--- config.mk ---
export PLATFORM = asap7
export DESIGN_NAME = lane_demux_1to4
export DESIGN_NICKNAME = d
export VERILOG_FILES = /design/src/rtl/lane_demux_pkg.sv /design/src/rtl/lane_frame_check.sv /design/src/rtl/lane_demux_1to4.sv
export SDC_FILE = /design/constraint.sdc
export NUM_CORES = 1
export LEC_CHECK = 0
export BUFFER_PORTS_ARGS = -buffer_cell BUFx2_ASAP7_75t_R
export CORE_MARGIN = 1.2
export CORE_UTILIZATION = 45
export CORNER = TC
export CTS_BUF_LIST = BUFx8_ASAP7_75t_R
export DETAILED_ROUTE_END_ITERATION = 10
export GPL_TIMING_DRIVEN = 0
export PLACE_DENSITY_LB_ADDON = 0.3
export SYNTH_ARGS = -nofsm -noshare
export SYNTH_HDL_FRONTEND = slang
export SYNTH_SLANG_ARGS = --single-unit
--- constraint.sdc ---
# times in ps, capacitances in fF
create_clock -name clk -period 270 [get_ports clk]
set_input_delay 13.5 -clock clk [delete_from_list [all_inputs] [get_ports clk]]
set_output_delay 13.5 -clock clk [all_outputs]
set_load 1 [all_outputs]
--- src/rtl/lane_demux_pkg.sv ---
// lane_demux_pkg: shared states, light codes and axis masks for the lane demux.
package lane_demux_pkg;
  typedef enum logic [1:0] {COLLECT, COMMIT, FAULT} state_t;
  localparam logic [2:0] CODE_RED = 3'b100;
  localparam logic [2:0] CODE_YEL = 3'b010;
  localparam logic [2:0] CODE_GRN = 3'b001;
  localparam logic [11:0] ALL_RED = {4{CODE_RED}};
  localparam logic [3:0] AXIS_A = 4'b0101;
  localparam logic [3:0] AXIS_B = 4'b1010;
endpackage

--- src/rtl/lane_frame_check.sv ---
// lane_frame_check: combinational legality check of a staged four-lane frame.
module lane_frame_check
  import lane_demux_pkg::*;
(
  input  logic [11:0] shadow,
  output logic        onehot_ok,
  output logic        axis_ok
);
  logic [3:0] oh;
  logic [3:0] live;
  for (genvar i = 0; i < 4; i++) begin : g_lane
    assign oh[i]   = $onehot(shadow[3*i +: 3]);
    assign live[i] = shadow[3*i +: 3] != CODE_RED;
  end
  assign onehot_ok = &oh;
  assign axis_ok   = !(|(live & AXIS_A) && |(live & AXIS_B));
endmodule

--- src/rtl/lane_demux_1to4.sv ---
// lane_demux_1to4: stages lane-code beats into shadow registers and commits whole frames atomically.
// STALE_TIMEOUT_EN adds a stale-commit timer that forces FAULT after TIMEOUT_CYC idle cycles.
module lane_demux_1to4
  import lane_demux_pkg::*;
#(
  parameter int CODE_W = 3
`ifdef STALE_TIMEOUT_EN
  , parameter int TIMEOUT_CYC = 1000
`endif
) (
  input  logic                clk,
  input  logic                rst_n,
  input  logic                in_valid,
  output logic                in_ready,
  input  logic [1:0]          in_sel,
  input  logic [CODE_W-1:0]   in_code,
  input  logic                in_last,
  input  logic                clear_fault,
  output logic [4*CODE_W-1:0] lane_code,
  output logic                commit,
  output logic                fault,
  output logic                frame_err
);
  state_t      state;
  logic [11:0] shadow;
  logic [3:0]  mask;
  logic        onehot_ok;
  logic        axis_ok;
  logic        acc;
  logic        stale;
  assign acc = in_valid && in_ready;
  lane_frame_check u_check (
    .shadow    (shadow),
    .onehot_ok (onehot_ok),
    .axis_ok   (axis_ok)
  );
`ifdef STALE_TIMEOUT_EN
  localparam int TW = $clog2(TIMEOUT_CYC + 1);
  logic [TW-1:0] tmr;
  always_ff @(posedge clk or negedge rst_n)
    if (!rst_n) tmr <= '0;
    else tmr <= ((state == COMMIT && onehot_ok && axis_ok && &mask) || (state == FAULT && clear_fault))
                ? '0 : tmr + TW'(tmr != TW'(TIMEOUT_CYC));
  assign stale = state == COLLECT && tmr >= TW'(TIMEOUT_CYC - 1);
`else
  assign stale = 1'b0;
`endif
  always_ff @(posedge clk or negedge rst_n) begin
    if (!rst_n) begin
      state     <= COLLECT;
      shadow    <= ALL_RED;
      mask      <= '0;
      lane_code <= ALL_RED;
      in_ready  <= 1'b0;
      commit    <= 1'b0;
      fault     <= 1'b0;
      frame_err <= 1'b0;
    end else begin
      commit    <= 1'b0;
      frame_err <= 1'b0;
      case (state)
        COLLECT: begin
          if (stale) begin
            state     <= FAULT;
            lane_code <= ALL_RED;
            fault     <= 1'b1;
            in_ready  <= 1'b0;
          end else begin
            in_ready <= !(acc && in_last);
            if (acc) begin
              shadow[CODE_W*in_sel +: CODE_W] <= in_code;
              mask[in_sel] <= 1'b1;
              if (in_last) state <= COMMIT;
            end
          end
        end
        COMMIT: begin
          mask <= '0;
          if (!(onehot_ok && axis_ok)) begin
            state     <= FAULT;
            frame_err <= 1'b1;
            fault     <= 1'b1;
            lane_code <= ALL_RED;
          end else begin
            state    <= COLLECT;
            in_ready <= 1'b1;
            if (&mask) begin
              lane_code <= shadow;
              commit    <= 1'b1;
            end else frame_err <= 1'b1;
          end
        end
        FAULT: begin
          if (clear_fault) begin
            state    <= COLLECT;
            in_ready <= 1'b1;
            fault    <= 1'b0;
            shadow   <= ALL_RED;
            mask     <= '0;
          end
        end
        default: state <= COLLECT;
      endcase
    end
  end
endmodule

# Word level (Yosys, flattened, before mapping)
# Cells that the tools add are included.
dict set report totals {
  regBits 34
  latch_bits 0
  mem_bits_rw 0
  mem_bits_ro 0
  in_bits 10
  output_inout_bits 16
  word_cells 88
  mem_count 0
}
dict set report op_classes {
  addsub 9
  mul 1
  n_div 0
  order_cmp 2
  eq_ne 16
  shifts 2
  muxes 28
  bitwise 1
  reduce_logical 21
}
# op count
set op_table {}
lappend op_table {{$mux 12} 4}
lappend op_table {{$neg 4->34} 1}
lappend op_table {{$shift 3x34->12 const A} 1}
lappend op_table {{$shiftx 3x34->12} 1}
lappend op_table {{$pmux 12 s2} 1}
lappend op_table {{$reduce_and 3->1} 5}
lappend op_table {{$bwmux 12} 1}
lappend op_table {{$ne 3x3->1 const B} 4}
lappend op_table {{$pmux 4 s3} 1}
lappend op_table {{$mux 1} 11}
lappend op_table {{$eq 2x1->1 const B} 5}
lappend op_table {{$ne 2x2->1 const B} 5}
lappend op_table {{$add 1x1->2} 4}
lappend op_table {{$add 2x1->2} 4}
lappend op_table {{$mux 2} 4}
lappend op_table {{$mux 4} 2}
lappend op_table {{$reduce_and 4->1} 2}
lappend op_table {{$pmux 2 s3} 1}
lappend op_table {{$logic_and 1x1->1} 5}
lappend op_table {{$mul 2x2->4 const A} 1}
lappend op_table {{$or 4x4->4} 1}
lappend op_table {{$reduce_bool 2->1} 2}
lappend op_table {{$reduce_or 2->1} 2}
lappend op_table {{$lt 2x3->1 const B} 1}
lappend op_table {{10 further kinds} 11}

# Depth between registers and ports, before layout
# Gate-level depths: netlist (run 1).
dict set report depth {
  word_depth 7
  depth_mapped 6
  mapped_depth_nobuf 5
}

# Hierarchy
# From an unflattened synthesis (run 1), not the netlist that was laid out.
dict set report hier_totals {
  hier_cells 184
  hier_area_um2 26.229
}
# module n_inst cells_each area_each_um2 seq_area_each_um2
set modules_own_cells {}
lappend modules_own_cells {lane_demux_1to4 1 167 24.334 12.889}
lappend modules_own_cells {lane_frame_check 1 17 1.895 0.000}

# Worst setup path before layout (run 1)
# No wires, ideal clock.
dict set report synth_path {
  kind {register to register}
  from {register shadow[11]}
  to {register lane_code[10]}
  setup_time_ps 18.9
  t_arrival_ps 250.8
  t_required_ps 251.1
  slack_ps 0.4
  stages_incl_launch_ff 7
  path_buffers 1
  synth_period_minus_slack_ps 269.6
  cell_sequence {DFFASRHQNx1 -> XNOR2x2 -> AO21x1 -> AOI211x1 -> AND4x2 -> BUFx12f -> AO22x2}
}
dict set report synth_between {
  elab_chain_cells 7
  elab_cells_between_ends 11
  cone_classes {add/sub: 1; eq/ne: 3; mux: 1; reduce/logical: 6}
}
# item line
set synth_lines {}
lappend synth_lines {{start, declared} lane_demux_1to4.sv:25} ;# logic [11:0] shadow;
lappend synth_lines {{start signal, assigned by index} lane_demux_1to4.sv:71} ;# shadow[CODE_W*in_sel +: CODE_W] <= in_code;
lappend synth_lines {{branches (longest 4 deep; another with $add 2x1->2)} -}
lappend synth_lines {{$logic_and 1x1->1 (*)} lane_demux_1to4.sv:79} ;# if (!(onehot_ok && axis_ok)) begin
lappend synth_lines {{$ne 2x1->1 (no source line)} -}
lappend synth_lines {{$reduce_and 2->1 (no source line)} -}
lappend synth_lines {{end signal, assigned} lane_demux_1to4.sv:88} ;# lane_code <= shadow;
lappend synth_lines {{end, declared} lane_demux_1to4.sv:19} ;# output logic [4*CODE_W-1:0] lane_code,
# Mark *: on every way between the ends.
# A chain may end at the register's enable or synchronous reset.

# Worst setup path in the final report (run 1)
dict set report layout_path {
  from {register shadow[4]}
  to {register lane_code[7]}
}
dict set report layout_between {
  elab_chain_cells 7
  elab_cells_between_ends 12
  cone_classes {add/sub: 2; eq/ne: 3; mux: 1; reduce/logical: 6}
}
# item line
set layout_lines {}
lappend layout_lines {{$add 1x1->2 or $ne 3x3->1 (tied branches)} {lane_frame_check.sv:12, lane_frame_check.sv:13}}
lappend layout_lines {{$add 2x1->2 or $reduce_or 2->1 (tied branches)} {lane_frame_check.sv:12, lane_frame_check.sv:16}}
lappend layout_lines {{$eq 2x1->1 or $logic_and 1x1->1 (tied branches)} {lane_frame_check.sv:12, lane_frame_check.sv:16}}
lappend layout_lines {{$reduce_and 4->1 or $logic_not 1->1 (tied branches)} {lane_frame_check.sv:15, lane_frame_check.sv:16}}
lappend layout_lines {{$logic_and 1x1->1 (*)} lane_demux_1to4.sv:79}
lappend layout_lines {{$ne 2x1->1 (no source line)} -}
lappend layout_lines {{$reduce_and 2->1 (no source line)} -}
# Mark *: on every way between the ends. The rest lies on a longest branch, timed or not.

==> results of run 1 <==
cell type report:
type	instances	area, sq um
Tie cell	34	1.487
Inverter	34	1.516
Clock inverter	2	0.1021
Sequential cell	34	12.89
Buffer	3	0.4957
Timing Repair Buffer	37	2.814
Multi-Input combinational cell	80	9.185
Tap cell	52	1.516
Clock buffer	6	1.050
Fill cell	277	19.74
worst register-to-register path: stages (launching register included):
cell         delay, ps
DFFASRHQNx1         65
BUFx3               24
AO21x1              17
OA211x2             25
OA211x2             33
AND4x2              46
BUFx12f             24
AO22x2              24
through the flow:
step                hold WS (ps)  total power, mW  instances  util (%)  worst slack [ps]
global placement           39.61           0.3835        262     56.75            -18.77
global route               2.540           0.5547        282     61.14            -10.21
detailed placement         39.54           0.3854        262     56.75            -19.34
CTS                        2.128           0.5319        280     60.76            -11.68
floorplan                 -13.17           0.3542        185         -            0.3707
finish                     2.706           0.5347        282     61.14            -5.238
cells in the mapped netlist, types with 2 or more instances:
library cell  instances  area [sq um]
DFFASRHQNx1          34         12.89
INVx1                34         1.487
AO21x1               12         1.050
AO22x1                8         1.050
AO32x1                8        0.9331
AOI21x1               7        0.8165
NAND2x1               7        0.6124
AND2x2                5        0.4374
AO22x2                5        0.7290
AOI22x1               4        0.5832
OAI21x1               4        0.4666
NOR2x1                3        0.2624
AND3x1                2        0.1750
BUFx3                 2        0.1750
OA211x2               2        0.2333
OA21x2                2        0.2041
OR5x1                 2        0.2333
XNOR2x2               2        0.3208
cell families after synthesis:
group	after synthesis	synth area share, %
DFF	34	53.61
and+or+nand+nor	22	8.490
AOI/OAI and AO/OA	56	28.38
other	1	0.1819
xor gates and xnor gates	2	1.334
buffers and inverters	37	8.005
sequential cells by signal (all words and copies together) (netlist names):
register,cells
lane_code,12
shadow,12
mask,4
state,2
commit,1
fault,1
frame_err,1
in_ready,1
final timing paths:
| kind | startpoint | end | slack, ps |
|---|---|---|---|
| max | shadow[4] | lane_code[7] | -5 |
| min | clear_fault | fault | 3 |
| max reg2reg | shadow[4] | lane_code[7] | -5 |
| min reg2reg | mask[2] | mask[2] | 58 |
| max in group asynchronous | rst_n | shadow[5] | 191 |
| min in group asynchronous | rst_n | lane_code[10] | 8 |
what timing repair did:
| item | 4_1_cts | 5_1_grt |
|---|---|---|
| gates resized for setup | 3 | 1 |
| setup buffers | 6 | 2 |
| endpoints found under the setup margin | 24 | 12 |
| pin swaps | 2 | 4 |
| hold buffers | 4 | 0 |
| hold endpoints to repair | 36 | 0 |
report_power, final:
| part | leakage (nW) | total [mW] | internal (mW) | switching (mW) |
|---|---|---|---|---|
| Clock | 1.51 | 0.128 | 0.0768 | 0.0512 |
| Combinational | 14.2 | 0.193 | 0.0982 | 0.0944 |
| Sequential | 5.56 | 0.214 | 0.174 | 0.0397 |
metal layers:
metal  track usage (%)  up-vias  routed length [um]
M7                   0        -                   0
M6                   0        0                   0
M5               2.175        0                  13
M4               1.844       17                  31
M3               11.88       80                 216
M2               12.25      918                 156
M1                   -      647                   -
==> impl_metrics.tcl, run 1 <==
set metrics [dict create \
    end_kind "register" \
    ioPinCount 26 \
    grt_overflow_total 0 \
    final_cell_area_sq_um 31.06 \
    startpoint_type "register" \
    final_antenna_net_count 0 \
    drtIter0Drc 19 \
    yosys_warnings 1 \
    clk_path_buf_depth 2 \
    ys.flop_type "DFFASRHQNx1" \
    mostFrequentLayoutCells "DFFASRHQNx1, TIEHIx1, INVx1, BUFx2, AO21x1" \
    final.min_clock_period_ps 275.2 \
    cts_root_buf "BUFx8" \
    num_antenna_cells 0 \
    critPathRequiredTime_ps 300 \
    finalNetCount 239 \
    postSynthCellCount 152 \
    violations "setup timing" \
    final_max_slew_viol_count 0 \
    crit_family "compound AO/OA/AOI/OAI gates" \
    cp_num_cells 7 \
    ys_types 27 \
    async_flop_share_pct 100.0 \
    worstPathArrival_ps 305 \
    period_share_pct 101.9 \
    rsz0062_at_grt "yes" \
    viasPerCell 5.894 \
    core_area_sq_um 50.80 \
    maxCapViolations 0 \
    cts_tree "built" \
    start_util_pct 47.33 \
    post-dp-hpwl_um 324 \
    p_leak_nw 21.30 \
    dpl-instance-area_sq_um 28.82 \
    power_density_mw_per_mm2 17220 \
    first_pass_iters 3 \
    cp_max_fo 10 \
    fin_worst_skew_ps 2.304 \
    setup_viol 10 \
    grt_usage_pct 5.793 \
    slew_headroom_pct 51.54 \
    avgSynthCellArea_sq_um 0.1582 \
    dieHeight_um 9.709 \
    std_cell_rows 26 \
    vias 1662 \
    cts_num_sinks 34 \
    wl_um 417 \
    wire_per_inst_um 1.479 \
    peakVddDrop_v 0.003436 \
    drc 0 \
    crit_chain "BUFx3, AO21x1, OA211x2, OA211x2, AND4x2, BUFx12f, AO22x2" \
    grt_pass1_wl_um 723 \
    htree_levels 2 \
    path_common_cell "OA211x2" \
    hold_viol 0 \
    crit_buf_inv 2 \
    grt_pass1_vias 1614 \
    status "finished with violations" \
    grt_max_degree 35 \
    ys_ff_latch 34 \
    hold_class "in -> reg" \
    max_freq_ghz 3.633 \
    clk_latency_ps 47 \
    syn_to_final_growth_pct 29.17 \
    cts_buffers 5 \
    rr_worst_depth 7 \
    holdPathStages 3 \
    synth-seq-area-share_pct 53.61 \
    tightest_slew_ps 155.1 \
    clk_pin_slew_worst_paths_ps 15 \
    die_width_um 9.709 \
    tns_ps -34.78 \
    die_area_sq_um 94.26 \
    path_class "reg -> reg" \
    cpMaxStageDelayCell "DFFASRHQNx1" \
    port_buffers 25 \
    syn-cell-area_sq_um 24.04 \
    drive_gt1_share_pct 29.57 \
    slowest_delay_ps 65 \
    timing.final.ws_setup_ps -5.238 \
    gp_congestion 0.5039 \
]
(Power assumes the default switching activity.)
==> run 2, diff against run 1 <==
==> constraint.sdc (replaced) <==
# times in ps, capacitances in fF
create_clock -name clk -period 240 [get_ports clk]
set_input_delay 12 -clock clk [delete_from_list [all_inputs] [get_ports clk]]
set_output_delay 12 -clock clk [all_outputs]
set_load 1 [all_outputs]
==> impl_metrics.tcl, run 2 (synthesis gave the netlist of run 1 again) <==
set metrics [dict create \
    status "finished with violations" \
    violations "setup timing" \
    grt_max_degree 35 \
    crit_buf_inv 2 \
    htree_levels 2 \
    timing.final.ws_setup_ps -32.61 \
    cts_buffers 5 \
    die_area_sq_um 94.26 \
    core_area_sq_um 50.80 \
    holdPathStages 3 \
    clk_path_buf_depth 2 \
    final_max_slew_viol_count 0 \
    reg_top3 "lane_code x12, shadow x12, mask x4" \
    hold_viol 0 \
    switching_share_pct 35.09 \
    p_clk_share_pct 21.2 \
    peakVddDrop_v 0.004005 \
    num_antenna_cells 0 \
    grt_usage_pct 6.066 \
    seqPwrFrac_pct 39.3 \
    critPathRequiredTime_ps 269 \
    setup_viol 17 \
    die_width_um 9.709 \
    combPwrFrac_pct 39.5 \
    hold_class "in -> reg" \
    final_antenna_net_count 0 \
    tightest_slew_ps 167.1 \
    slew_headroom_pct 47.79 \
    rr_worst_depth 7 \
    drc 0 \
    end_kind "register" \
    p_leak_nw 22.40 \
    drtIter0Drc 46 \
    cp_max_fo 10 \
    start_util_pct 47.33 \
    max_freq_ghz 3.668 \
    maxCapViolations 0 \
    startpoint_type "register" \
    syn_to_final_growth_pct 31.78 \
    cp_num_cells 7 \
    worstPathArrival_ps 302 \
    crit_family "compound AO/OA/AOI/OAI gates" \
    gp_congestion 0.5052 \
    fillers 280 \
    vias 1716 \
    post-dp-hpwl_um 334.5 \
    clk_pin_slew_worst_paths_ps 14 \
    intPower_mw 0.3961 \
    mostFrequentLayoutCells "DFFASRHQNx1, TIEHIx1, INVx1, BUFx2, BUFx3" \
    wire_per_inst_um 1.536 \
    wl_um 444 \
    viasPerCell 5.938 \
    p_sw_mw 0.2141 \
    cts_root_buf "BUFx8" \
    power_density_mw_per_mm2 19260 \
    finalNetCount 247 \
    crit_chain "XNOR2x2, AO21x1, AOI211x1, BUFx3, AO31x2, BUFx6f, AO22x2" \
    period_share_pct 113.6 \
    port_buffers 25 \
    grt_pass1_vias 1641 \
    first_pass_iters 3 \
    cts_num_sinks 34 \
    cpMaxStageDelayCell "DFFASRHQNx1" \
    dieHeight_um 9.709 \
    std_cell_rows 26 \
    drive_gt1_share_pct 32.91 \
    path_class "reg -> reg" \
    clk_latency_ps 47 \
    p_total_mw 0.6102 \
    final.min_clock_period_ps 272.6 \
    slowest_delay_ps 72 \
    ioPinCount 26 \
    fin_worst_skew_ps 2.344 \
    grt_overflow_total 0 \
    rsz0062_at_grt "yes" \
    regArea_sq_um 12.89 \
    multiInputGateArea_sq_um 9.273 \
    cts_tree "built" \
    grt_pass1_wl_um 739 \
    tns_ps -452.1 \
]
## run 2: changes by cell type in the layout (fill, tap and decap cells not counted)
cell,before,now
BUFx3,9,17
INVx2,3,4
INVx1,33,32
AO22x1,8,7
AND2x4,0,1
AND2x2,5,4
AO22x2,5,6
AND4x1,1,0
BUFx8,6,5
AND4x2,1,2
## run 2: final timing paths
path | from | to | slack, ps
max in group asynchronous | rst_n | shadow[5] | 155
min reg2reg | mask[0] | mask[0] | 57
min in group asynchronous | rst_n | lane_code[4] | 3
max | shadow[11] | lane_code[10] | -33
max reg2reg | shadow[11] | lane_code[10] | -33
min | clear_fault | fault | 2
## run 2: through the flow
stage	area [sq um]	hold WS [ps]	util, %	cells	setup WS [ps]
2_1_floorplan	25.62	-14.67	-	185	-29.28
3_3_place_gp	28.96	38.14	57.00	262	-47.99
3_5_place_dp	28.96	38.25	57.00	262	-49.57
4_1_cts	31.39	0.9188	61.80	286	-29.72
5_1_grt	31.68	2.716	62.37	289	-38.90
6_report	31.68	1.744	62.37	289	-32.61
## run 2: power groups by stage
stage	clock (mW)	combinational [mW]	sequential (mW)
2_1_floorplan	0	0.159	0.242
3_3_place_gp	0	0.187	0.247
3_5_place_dp	0	0.189	0.249
4_1_cts	0.130	0.235	0.239
5_1_grt	0.137	0.254	0.243
6_report	0.129	0.241	0.240
## run 2: area by class of cell
| cell class | count | share of cell area [%] |
|---|---|---|
| Sequential cell | 34 | 40.68 |
| Timing Repair Buffer | 45 | 11.09 |
| Clock buffer | 5 | 2.761 |
| Multi-Input combinational cell | 80 | 29.27 |
| Tap cell | 52 | 4.786 |
| Inverter | 34 | 4.786 |
| Tie cell | 34 | 4.694 |
| Clock inverter | 2 | 0.3682 |
| Buffer | 3 | 1.565 |
## run 2: routing by layer
layer	routed length, um	vias up	global-route usage, %
M3	229	91	12.20
M7	0	-	0
M4	37	20	2.389
M1	-	662	-
M6	0	0	0
M5	16	0	2.218
M2	161	943	12.74
## run 2: worst min-delay path: stages
cell and delay, ps:
BUFx2 19, AOI21x1 11, AO21x1 18
## run 2: repair_timing
item	4_1_cts	5_1_grt
pin swaps	5	4
setup buffers	13	3
setup endpoints to repair	29	17
hold endpoints to repair	36	0
hold buffers	4	0
resized for setup	1	2
